### config.mk
export PLATFORM = asap7
export DESIGN_NAME = mem_access_initiator
export DESIGN_NICKNAME = d
export VERILOG_FILES = /design/src/rtl/mem_access_initiator.sv
export SDC_FILE = /design/constraint.sdc
export NUM_CORES = 1
export LEC_CHECK = 0
export ABC_AREA = 1
export BUFFER_PORTS_ARGS = -buffer_cell BUFx2_ASAP7_75t_R
export CAP_MARGIN = 10
export CORE_ASPECT_RATIO = 0.5
export CORE_MARGIN = 1
export CORE_UTILIZATION = 55
export CORNER = WC
export CTS_BUF_LIST = BUFx8_ASAP7_75t_R
export DETAILED_ROUTE_END_ITERATION = 10
export GPL_TIMING_DRIVEN = 0
export PLACE_DENSITY = 0.84
export SLEW_MARGIN = 10
export SYNTH_ARGS = -nofsm -noshare
export SYNTH_HDL_FRONTEND = slang
export SYNTH_SLANG_ARGS = --single-unit
export TNS_END_PERCENT = 100
### constraint.sdc
# times in ps, capacitances in fF
create_clock -name clk -period 723 [get_ports clk]
set_input_delay 216.9 -clock clk [delete_from_list [all_inputs] [get_ports clk]]
set_output_delay 216.9 -clock clk [all_outputs]
set_load 0.5 [all_outputs]
### src/rtl/mem_access_initiator.sv
// Load/store initiator for one data_memory_with_lock port: word-only mem_req, sub-word stores via locked read-modify-write.
// Optional build macro MEM_ACCESS_TIMEOUT_EN adds TIMEOUT_CYCLES and done_timeout; rpl_req packs {req, issue_id}.
package mem_access_pkg;
  typedef struct packed {
    logic [29:0] addr;
    logic        wen;
    logic [31:0] wdata;
  } mem_req_t;
endpackage

module mem_access_initiator
  import mem_access_pkg::*;
#(
  parameter int ID_WIDTH = 4
`ifdef MEM_ACCESS_TIMEOUT_EN
  , parameter int TIMEOUT_CYCLES = 255
`endif
) (
  input  logic                clk,
  input  logic                reset,
  input  logic                op_valid,
  output logic                op_ready,
  input  logic [ID_WIDTH-1:0] op_id,
  input  logic [2:0]          op_type,
  input  logic [31:0]         op_addr,
  input  logic [31:0]         op_wdata,
  output logic [ID_WIDTH:0]   rpl_req,
  output mem_req_t            mem_req,
  input  logic                grant,
  input  logic [31:0]         rdata,
  output logic                done_valid,
  input  logic                done_ready,
  output logic [ID_WIDTH-1:0] done_id,
  output logic [31:0]         done_rdata,
`ifdef MEM_ACCESS_TIMEOUT_EN
  output logic                done_timeout,
`endif
  output logic                done_err
);

  localparam logic [2:0] OP_LB  = 3'd0;
  localparam logic [2:0] OP_LBU = 3'd1;
  localparam logic [2:0] OP_LH  = 3'd2;
  localparam logic [2:0] OP_LHU = 3'd3;
  localparam logic [2:0] OP_LW  = 3'd4;
  localparam logic [2:0] OP_SB  = 3'd5;
  localparam logic [2:0] OP_SH  = 3'd6;
  localparam logic [2:0] OP_SW  = 3'd7;

  typedef enum logic [1:0] {IDLE, REQ, WRITE, DONE} state_t;

  state_t              state_q, state_d;
  logic [ID_WIDTH-1:0] id_q;
  logic [2:0]          type_q;
  logic [31:0]         addr_q;
  logic [31:0]         wdata_q;
  logic [31:0]         old_q;
  logic                accept;
  logic                misaligned;
  logic                timeout_hit;
  logic [4:0]          shamt;
  logic [31:0]         lane;
  logic [31:0]         load_ext;
  logic [31:0]         mask;
  logic [31:0]         merged;

  always_comb begin
    misaligned = 1'b0;
    case (op_type)
      OP_LH, OP_LHU, OP_SH: misaligned = op_addr[0];
      OP_LW, OP_SW:         misaligned = |op_addr[1:0];
      default:              misaligned = 1'b0;
    endcase
  end

  // Little-endian lane select for loads and byte/half merge for the RMW write.
  always_comb begin
    shamt = {addr_q[1:0], 3'b000};
    lane  = rdata >> shamt;
    case (type_q)
      OP_LB:   load_ext = {{24{lane[7]}}, lane[7:0]};
      OP_LBU:  load_ext = {24'h0, lane[7:0]};
      OP_LH:   load_ext = {{16{lane[15]}}, lane[15:0]};
      OP_LHU:  load_ext = {16'h0, lane[15:0]};
      default: load_ext = rdata;
    endcase
    mask   = ((type_q == OP_SB) ? 32'h0000_00FF : 32'h0000_FFFF) << shamt;
    merged = (old_q & ~mask) | ((wdata_q << shamt) & mask);
  end

`ifdef MEM_ACCESS_TIMEOUT_EN
  localparam int CW = (TIMEOUT_CYCLES < 2) ? 1 : $clog2(TIMEOUT_CYCLES + 1);
  logic [CW-1:0] wait_cnt;
  assign timeout_hit = ((state_q == REQ) || (state_q == WRITE)) && !grant &&
                       (int'(wait_cnt) >= TIMEOUT_CYCLES - 1);
`else
  assign timeout_hit = 1'b0;
`endif

  always_ff @(posedge clk) begin
    if (reset) state_q <= IDLE;
    else       state_q <= state_d;
  end

  always_comb begin
    state_d    = state_q;
    op_ready   = 1'b0;
    accept     = 1'b0;
    rpl_req    = '0;
    mem_req    = '0;
    done_valid = 1'b0;
    case (state_q)
      IDLE: begin
        op_ready = !reset;
        accept   = op_valid && !reset;
        if (accept) state_d = misaligned ? DONE : REQ;
      end
      REQ: begin
        rpl_req      = {1'b1, id_q};
        mem_req.addr = addr_q[31:2];
        if (type_q == OP_SW) begin
          mem_req.wen   = 1'b1;
          mem_req.wdata = wdata_q;
        end
        if (grant) state_d = ((type_q == OP_SB) || (type_q == OP_SH)) ? WRITE : DONE;
        else if (timeout_hit) state_d = DONE;
      end
      WRITE: begin
        rpl_req       = {1'b1, id_q};
        mem_req.addr  = addr_q[31:2];
        mem_req.wen   = 1'b1;
        mem_req.wdata = merged;
        if (grant || timeout_hit) state_d = DONE;
      end
      DONE: begin
        done_valid = 1'b1;
        if (done_ready) state_d = IDLE;
      end
      default: state_d = IDLE;
    endcase
  end

  // Result fields are loaded at accept and refined on grant, so they are stable throughout DONE.
  always_ff @(posedge clk) begin
    if (reset) begin
      id_q       <= '0;
      type_q     <= '0;
      addr_q     <= '0;
      wdata_q    <= '0;
      old_q      <= '0;
      done_id    <= '0;
      done_rdata <= '0;
      done_err   <= 1'b0;
    end else begin
      if (accept) begin
        id_q       <= op_id;
        type_q     <= op_type;
        addr_q     <= op_addr;
        wdata_q    <= op_wdata;
        done_id    <= op_id;
        done_rdata <= '0;
        done_err   <= misaligned;
      end
      if ((state_q == REQ) && grant) begin
        old_q <= rdata;
        if (type_q <= OP_LW) done_rdata <= load_ext;
      end
    end
  end

`ifdef MEM_ACCESS_TIMEOUT_EN
  always_ff @(posedge clk) begin
    if (reset) begin
      wait_cnt     <= '0;
      done_timeout <= 1'b0;
    end else begin
      if (accept) done_timeout <= 1'b0;
      else if (timeout_hit) done_timeout <= 1'b1;
      if ((state_d != state_q) && ((state_d == REQ) || (state_d == WRITE)))
        wait_cnt <= '0;
      else if (((state_q == REQ) || (state_q == WRITE)) && !grant)
        wait_cnt <= wait_cnt + CW'(1);
    end
  end
`endif

endmodule
==> results of run 1 <==
worst paths after layout:
path	endpoint	slack (ps)	cells past startpoint
worst max-delay path	mem_req[23]	12	9
worst min-delay path	done_rdata[0]	99	2
worst max register to register	wdata_q[27]	267	6
worst min register to register	done_rdata[0]	99	2
synthesized netlist by cell type (5+ instances only):
master	n	share of area
NOR2x2	6	0.0073
OAI21x1	74	0.072
OA211x2	61	0.059
BUFx2	109	0.066
AND2x2	10	0.0073
NAND2x1	148	0.11
INVx2	5	0.0024
OA21x2	89	0.075
DFFHQNx1	138	0.33
AOI21x1	56	0.054
OR3x1	22	0.016
BUFx3	12	0.0087
NOR2x1	91	0.066
OAI22x1	8	0.0097
BUFx4f	5	0.0048
AND3x1	14	0.010
AO21x1	65	0.047
INVx1	82	0.030
BUFx6f	5	0.0061
area by class of cell:
type | count | area (µm²)
fill | 1174 | 70.8
multi-input combinational | 654 | 65.8
sequential | 138 | 40.3
timing repair buffer | 221 | 16.1
buffer | 131 | 10.7
inverter | 90 | 4.17
clock buffer | 18 | 3.15
tap | 76 | 2.22
clock inverter | 14 | 1.20
worst reg2reg max path, stage delays in order, from the launching register on:
cell and delay [ps]:
DFFHQNx2 123, NAND2x2 51, NOR2x2 52, INVx4 40, BUFx2 61, BUFx2 63, OA21x2 46
kinds of logic after synthesis:
kind of cell	synth area share
compound gates	0.318
buf+inv	0.122
simple gates	0.226
flops	0.334
timing repair:
action / in CTS / in global routing
setup buffers: 2 / 5
setup endpoints to repair: 63 / 24
pin swaps: 2 / 3
gates resized for setup: 14 / 7
where the power goes:
group / internal, mW / total [mW] / switching [mW]
Clock: 0.0731 / 0.147 / 0.0743
Sequential: 0.214 / 0.230 / 0.0156
Combinational: 0.0995 / 0.220 / 0.119
Total: 0.387 / 0.598 / 0.209
through the flow:
stage | utilization | TNS (ps) | cells | hold slack, ps
global route | 0.670 | -0.798 | 1342 | 103
CTS | 0.668 | 0 | 1338 | 100
global placement | 0.645 | 0 | 1304 | 98.3
floorplan | - | 0 | 1014 | 93.4
detailed placement | 0.645 | 0 | 1304 | 99.1
finish | 0.670 | 0 | 1342 | 99.3
registers in the layout, indices dropped and copies added (netlist names):
signal / flops
done_err: 1
id_q: 4
old_q: 32
addr_q: 32
wdata_q: 32
state_q: 2
type_q: 3
done_rdata: 32
metal layers:
metal | up-vias | track usage | share of wire
M1 | 3773 | - | -
M2 | 5206 | 0.297 | 0.37
M3 | 748 | 0.242 | 0.43
M4 | 188 | 0.0618 | 0.15
M5 | 4 | 0.0436 | 0.055
M6 | 0 | 0 | 0.00032
M7 | - | 0 | 0
==> results.cfg, run 1 <==
[yosys]
avgSynthCellArea_um2 = 0.119
ys.warnings.count = 1
yosysUniqueCellTypes = 27
synth_fp_nets = 1122
synth_cells = 1014
seq_area_frac_synth = 0.334
ys.flop_type = DFFHQNx1
async_flop_share = 0
ys_ff_latch = 138
syn_area_um2 = 120

[route]
first_pass_iters = 4
vias = 9919
antenna_left = 0
routed_wl_mm = 3.08
wire_per_inst_um = 2.30
wl_m2_mm = 1.13
drt_iter0_drc = 215
drc_errors = 0
route.m4.wl_um = 449
via_per_inst = 7.39
wl_m3_mm = 1.33

[floorplanning]
die_h_um = 12.5
num_io_pins = 215
design.core.area_um2 = 214
start_util = 0.562
die-area_um2 = 286
rows = 38
die_width_um = 22.9

[layout]
synthToLayoutAreaGrowth_pct = 19.2
n_antenna_cell = 0
final_common_cell = BUFx2
final_cell_mix = BUFx2, NAND2x1, DFFHQNx1
nets = 1361
post_route_cells_drive_above_1_share = 0.451
final_cell_area_um2 = 144

[job]
drv_cap = 0

[critical_path]
path_cells = BUFx3, INVx4, AND3x2, OAI21x1, NAND2x2, BUFx6f, AND2x2, OAI21x1, BUFx2
critical_path.slowest_cell = DFFHQNx1
critPathLaunchType = register
cp_num_buf_inv = 4
worstReg2RegStart = state_q[0]
cpPeakStageDelay_ps = 76
crit_family = buffers and inverters
critPathCaptureType = primary output
path_common_cell = OAI21x1
critPathRequiredTime_ps = 506
critPathKind = reg -> out
arrival_ps = 494
critPathMaxFanout = 10
critPathLaunch = type_q[2]

[power_and_ir_drop]
p_leak_nw = 1970
p_total_mw = 0.598
vdd_drop_max_uv = 1630
p_per_area_nw_per_um2 = 4160

[cts]
clk_latency_ps = 96
clockBufferDepth = 2
h-tree-depth = 4
clk_pin_slew_worst_paths_ps = 27
cts_root_buf = BUFx8
cts_tree = done
cts_made_buffers = 17
cts_hold_buf = 0
clock-sinks = 138

[sta]
worst_slack_ps = 11.8
slew_headroom = 0.590
slew_viol_final = 0
setup_violations = 0
post-route-period-util = 0.984
clock_skew_ps = 8.59
fmax_mhz = 1410
hold_viol_final = 0
worstMarginPinSlew_ps = 131
period_minus_slack_ps = 711

[grt]
grt_max_degree = 17
first_global_vias = 9236
grt_pass1_wl_mm = 4.69
track_usage = 0.131
grt_overflow_total = 0

[outcome]
status = finished, final reports clean

[hold_path]
hp-class = reg -> reg
min_from = done_rdata[0]

[placement]
port_buffers = 214
hpwlAfterDp_mm = 2.44
place_area_um2 = 138
dp_slack_ps = 39.4
place_congestion = 0.606
Power figures use the tool's default switching activity.
==> run 2, diff against run 1 <==
- PLACE_DENSITY: 0.84 -> 0.83
- REMOVE_ABC_BUFFERS: default -> 1
- clock period: 723 -> 785 ps (I/O delays scaled with it)
==> run 2 against run 1 <==
Compared with the run above: largest cell class unchanged; routed wire length decreased by 9.1%; utilization down 2.1 points; highest routed layer is now M5; power decreased by 9.2%.
==> results.cfg, run 2 (synthesis gave the netlist of run 1 again) <==
[power_and_ir_drop]
p_total_mw = 0.543
p_per_area_nw_per_um2 = 3900
power_frac_seq = 0.393
net-switching-power_mw = 0.178
p_leak_nw = 1880
p_comb_frac = 0.361
clkPwrFrac = 0.246
swShare = 0.328
intPower_mw = 0.363
vdd_drop_max_uv = 1500

[critical_path]
critPathLaunchType = register
critPathCaptureType = primary output
arrival_ps = 537
critPathMaxFanout = 25
critPathKind = reg -> out
critPathRequiredTime_ps = 550

[floorplanning]
num_io_pins = 215
die-area_um2 = 286
die_h_um = 12.5
rows = 38
die_width_um = 22.9
start_util = 0.562
design.core.area_um2 = 214

[cts]
clk_pin_slew_worst_paths_ps = 22
cts_tree = done
h-tree-depth = 4
cts_made_buffers = 17
cts_root_buf = BUFx8
clk_latency_ps = 90
clock-sinks = 138
clockBufferDepth = 2

[sta]
slew_viol_final = 0
fin_hold_ws_ps = 99.0
hold_viol_final = 0
slew_headroom = 0.388
rsz0062_at_grt = false
post-route-period-util = 0.984
setup_violations = 0
period_minus_slack_ps = 773
worstMarginPinSlew_ps = 196
clock_skew_ps = 4.98
fmax_mhz = 1290
worst_slack_ps = 12.4

[route]
routed_wl_mm = 2.80
vias = 9299
via_per_inst = 7.49
first_pass_iters = 4
wire_per_inst_um = 2.26
drc_errors = 0
top_layer_used = M5
route.m4.wl_um = 374
drt_iter0_drc = 172
wl_m2_mm = 1.01
antenna_left = 0
wl_m3_mm = 1.25

[grt]
grt_overflow_total = 0
first_global_vias = 8632
grt_pass1_wl_mm = 4.32
track_usage = 0.118
grt_max_degree = 44

[layout]
n_antenna_cell = 0
nets = 1265
post-route-util = 0.648
post_route_cells_drive_above_1_share = 0.401
final_cell_area_um2 = 139
final_common_cell = BUFx2
fillers = 1107
final_cell_mix = BUFx2, NAND2x1, DFFHQNx1
synthToLayoutAreaGrowth_pct = 15.4

[placement]
place_area_um2 = 133
hpwlAfterDp_mm = 2.09
place_congestion = 0.582
dp_slack_ps = -61.5
port_buffers = 214

[outcome]
status = finished, final reports clean

[hold_path]
hp-class = reg -> reg

[job]
drv_cap = 0
run 2: cell types whose count changed in the layout (fill, tap and decap cells not counted), sizes merged:
| cell | previous run | this run |
|---|---|---|
| BUF | 370 | 278 |
| INV | 104 | 96 |
run 2: worst paths after layout:
path | from | endpoint | slack, ps | cells past startpoint
worst min-delay path | done_rdata[7] | done_rdata[7] | 99 | 2
worst min register to register | done_rdata[7] | done_rdata[7] | 99 | 2
worst max register to register | state_q[1] | done_rdata[19] | 54 | 10
worst max-delay path | type_q[2] | mem_req[11] | 12 | 10
run 2: layout make-up:
| cell class | count | area (µm²) | share of cell area |
|---|---|---|---|
| Clock inverter | 6 | 0.321 | 0.00231 |
| Clock buffer | 22 | 3.85 | 0.0277 |
| Tap cell | 76 | 2.22 | 0.0159 |
| Sequential cell | 138 | 40.3 | 0.290 |
| Timing Repair Buffer | 256 | 22.3 | 0.161 |
| Multi-Input combinational cell | 654 | 65.7 | 0.473 |
| Inverter | 90 | 4.32 | 0.0310 |
run 2: repair_timing:
action / in CTS / in global routing
hold buffers: 0 / 0
gates resized for setup: 12 / 1
setup buffers: 9 / 11
endpoints found under the setup margin: 47 / 15
pin swaps: 4 / 0
run 2: layer usage:
metal,track usage,vias up
M6,0,0
M5,0.0433,0
M7,0,-
M3,0.219,702
M1,-,3577
M2,0.270,4830
M4,0.0465,190
run 2: critical path: stages (launching register included):
cell      delay [ps]
DFFHQNx2          87
BUFx6f            39
INVx6             31
AND2x2            49
NAND2x1           31
INVx2             24
BUFx12            48
BUFx6f            41
NAND2x1           24
OAI21x1           22
BUFx2             32
run 2: through the flow:
stage / setup TNS, ps / std cells
3_3_place_gp: -48790 / 1172
3_5_place_dp: -1662 / 1194
5_1_grt: 0 / 1242
4_1_cts: 0 / 1231
2_1_floorplan: -5984 / 882
6_report: 0 / 1242
run 2: power by group through the flow:
stage | Clock, mW | Sequential [mW] | Combinational, mW
after floorplan | 0 | 0.221 | 0.137
after global placement | 0 | 0.224 | 0.174
after detailed placement | 0 | 0.220 | 0.187
after CTS | 0.135 | 0.214 | 0.192
after global routing | 0.140 | 0.214 | 0.205
final | 0.134 | 0.213 | 0.196
==> run 3, diff against run 2 <==
==> constraint.sdc (replaced) <==
# times in ps, capacitances in fF
create_clock -name clk -period 785 [get_ports clk]
set_input_delay 78.5 -clock clk [delete_from_list [all_inputs] [get_ports clk]]
set_output_delay 78.5 -clock clk [all_outputs]
set_load 0.5 [all_outputs]
==> run 3 against run 2 <==
Compared with the run above: the flow now finishes with violations (negative setup slack); final cell count down 1.6%; setup slack got worse by 20 ps; utilization shrank 0.91 points; fmax decreased by 2.6%; register-to-register slack got worse by 6 ps; design area shrank 1.4%; first-iteration DRC count is 4.1% lower; combinational power is 4% lower; clock-buffer cell count did not move; clock skew is 0.44 ps higher; flip-flop and latch count did not move; sequential share of layout area grew 0.40 points; critical path type unchanged; largest power group unchanged.
==> results.cfg, run 3 (synthesis gave the netlist of run 1 again) <==
[outcome]
status = finished with violations
violations = negative setup slack

[layout]
final_cell_area_um2 = 137
post_route_cells_drive_above_1_share = 0.387
fillers = 1117
final_common_cell = BUFx2
n_antenna_cell = 0
final_cell_mix = BUFx2, NAND2x1, DFFHQNx1
nets = 1245
synthToLayoutAreaGrowth_pct = 13.8

[power_and_ir_drop]
vdd_drop_max_uv = 1530
p_leak_nw = 1840
p_per_area_nw_per_um2 = 3910

[grt]
grt_overflow_total = 0
track_usage = 0.117
grt_pass1_wl_mm = 4.30
grt_max_degree = 44
first_global_vias = 8624

[critical_path]
critPathLaunch = type_q[2]
critPathMaxFanout = 25
critPathRequiredTime_ps = 707
arrival_ps = 714
critPathKind = reg -> out
worstReg2RegStart = state_q[1]
critPathLaunchType = register
critPathCaptureType = primary output

[floorplanning]
num_io_pins = 215
rows = 38
die-area_um2 = 286
die_width_um = 22.9
design.core.area_um2 = 214
die_h_um = 12.5
start_util = 0.562

[job]
drv_cap = 0

[cts]
cts_tree = done
clock-sinks = 138
post-cts-setup-buffers = 0
cts_root_buf = BUFx8
h-tree-depth = 4
cts_hold_buf = 0
clockBufferDepth = 2
clk_latency_ps = 90
clk_pin_slew_worst_paths_ps = 23
cts_made_buffers = 17

[route]
antenna_left = 0
drc_errors = 0
via_per_inst = 7.54
drt_iter0_drc = 165
wire_per_inst_um = 2.27
vias = 9214
first_pass_iters = 4
routed_wl_mm = 2.78

[sta]
hold_viol_final = 0
fmax_mhz = 1260
slew_viol_final = 0
worstMarginPinSlew_ps = 274
slew_headroom = 0.144
fin_hold_ws_ps = 23.8
worst_slack_ps = -7.92
setup_violations = 14
period_minus_slack_ps = 793
post-route-period-util = 1.01
rsz0062_at_grt = true
clock_skew_ps = 5.41

[hold_path]
min_from = op_wdata[25]
hp-class = in -> reg

[placement]
place_area_um2 = 133
place_congestion = 0.582
port_buffers = 214
hpwlAfterDp_mm = 2.09
==> run 3: changes by cell type in the layout (fill, tap and decap cells not counted), moves of 2 or more <==
| cell | delta |
|---|---|
| NAND2x1 | +2 |
| INVx2 | +3 |
| BUFx2 | -16 |
| INVx3 | -2 |
| NAND2x2 | -2 |
| BUFx6f | -3 |
==> run 3: metal layers <==
metal,wire (µm),track usage
M7,0,0
M6,1,0
M5,164,0.0433
M4,348,0.0485
M3,1250,0.219
M2,1020,0.265
==> run 3: timing repair <==
item / CTS / global route
cloned: 0 / 0
endpoints found under the setup margin: 14 / 16
resized for setup: 1 / 0
==> run 3: final cells by class <==
cell class,count,area (µm²),share of cell area
tap,76,2.22,0.0162
clock inverter,6,0.321,0.00234
multi-input combinational,654,65.6,0.478
sequential,138,40.3,0.294
inverter,90,4.18,0.0305
clock buffer,22,3.85,0.0281
timing repair buffer,236,20.6,0.151
==> run 3: report_power, final <==
| group | internal [mW] | switching (mW) | total (mW) |
|---|---|---|---|
| registers | 0.197 | 0.0168 | 0.215 |
| logic | 0.0865 | 0.101 | 0.188 |
| clock network | 0.0752 | 0.0582 | 0.133 |
| total | 0.359 | 0.176 | 0.537 |
==> run 3: final timing paths <==
| kind | end | slack (ps) | cells past startpoint |
|---|---|---|---|
| max reg2reg | done_rdata[19] | 48 | 10 |
| min | wdata_q[25] | 24 | 2 |
| min reg2reg | done_rdata[7] | 99 | 2 |
| max | mem_req[12] | -8 | 8 |
==> run 3: stage by stage <==
step                setup WS (ps)  cells  total power [mW]   util  TNS (ps)
floorplan                   -82.8    882             0.358      -     -1944
global placement             -263   1172             0.398  0.596    -28615
detailed placement           63.4   1194             0.407  0.620         0
CTS                         -6.85   1222             0.537  0.639     -45.0
global route                -30.0   1222             0.553  0.639      -398
finish                      -7.92   1222             0.537  0.639     -53.4
==> run 3: critical path, cell delays in order, from the launching register on <==
cell	delay, ps
DFFHQNx1	127
BUFx6f	55
INVx2	98
AND3x1	79
NAND2x1	27
NAND2x1	109
NOR2x1	52
OAI21x1	33
BUFx2	34
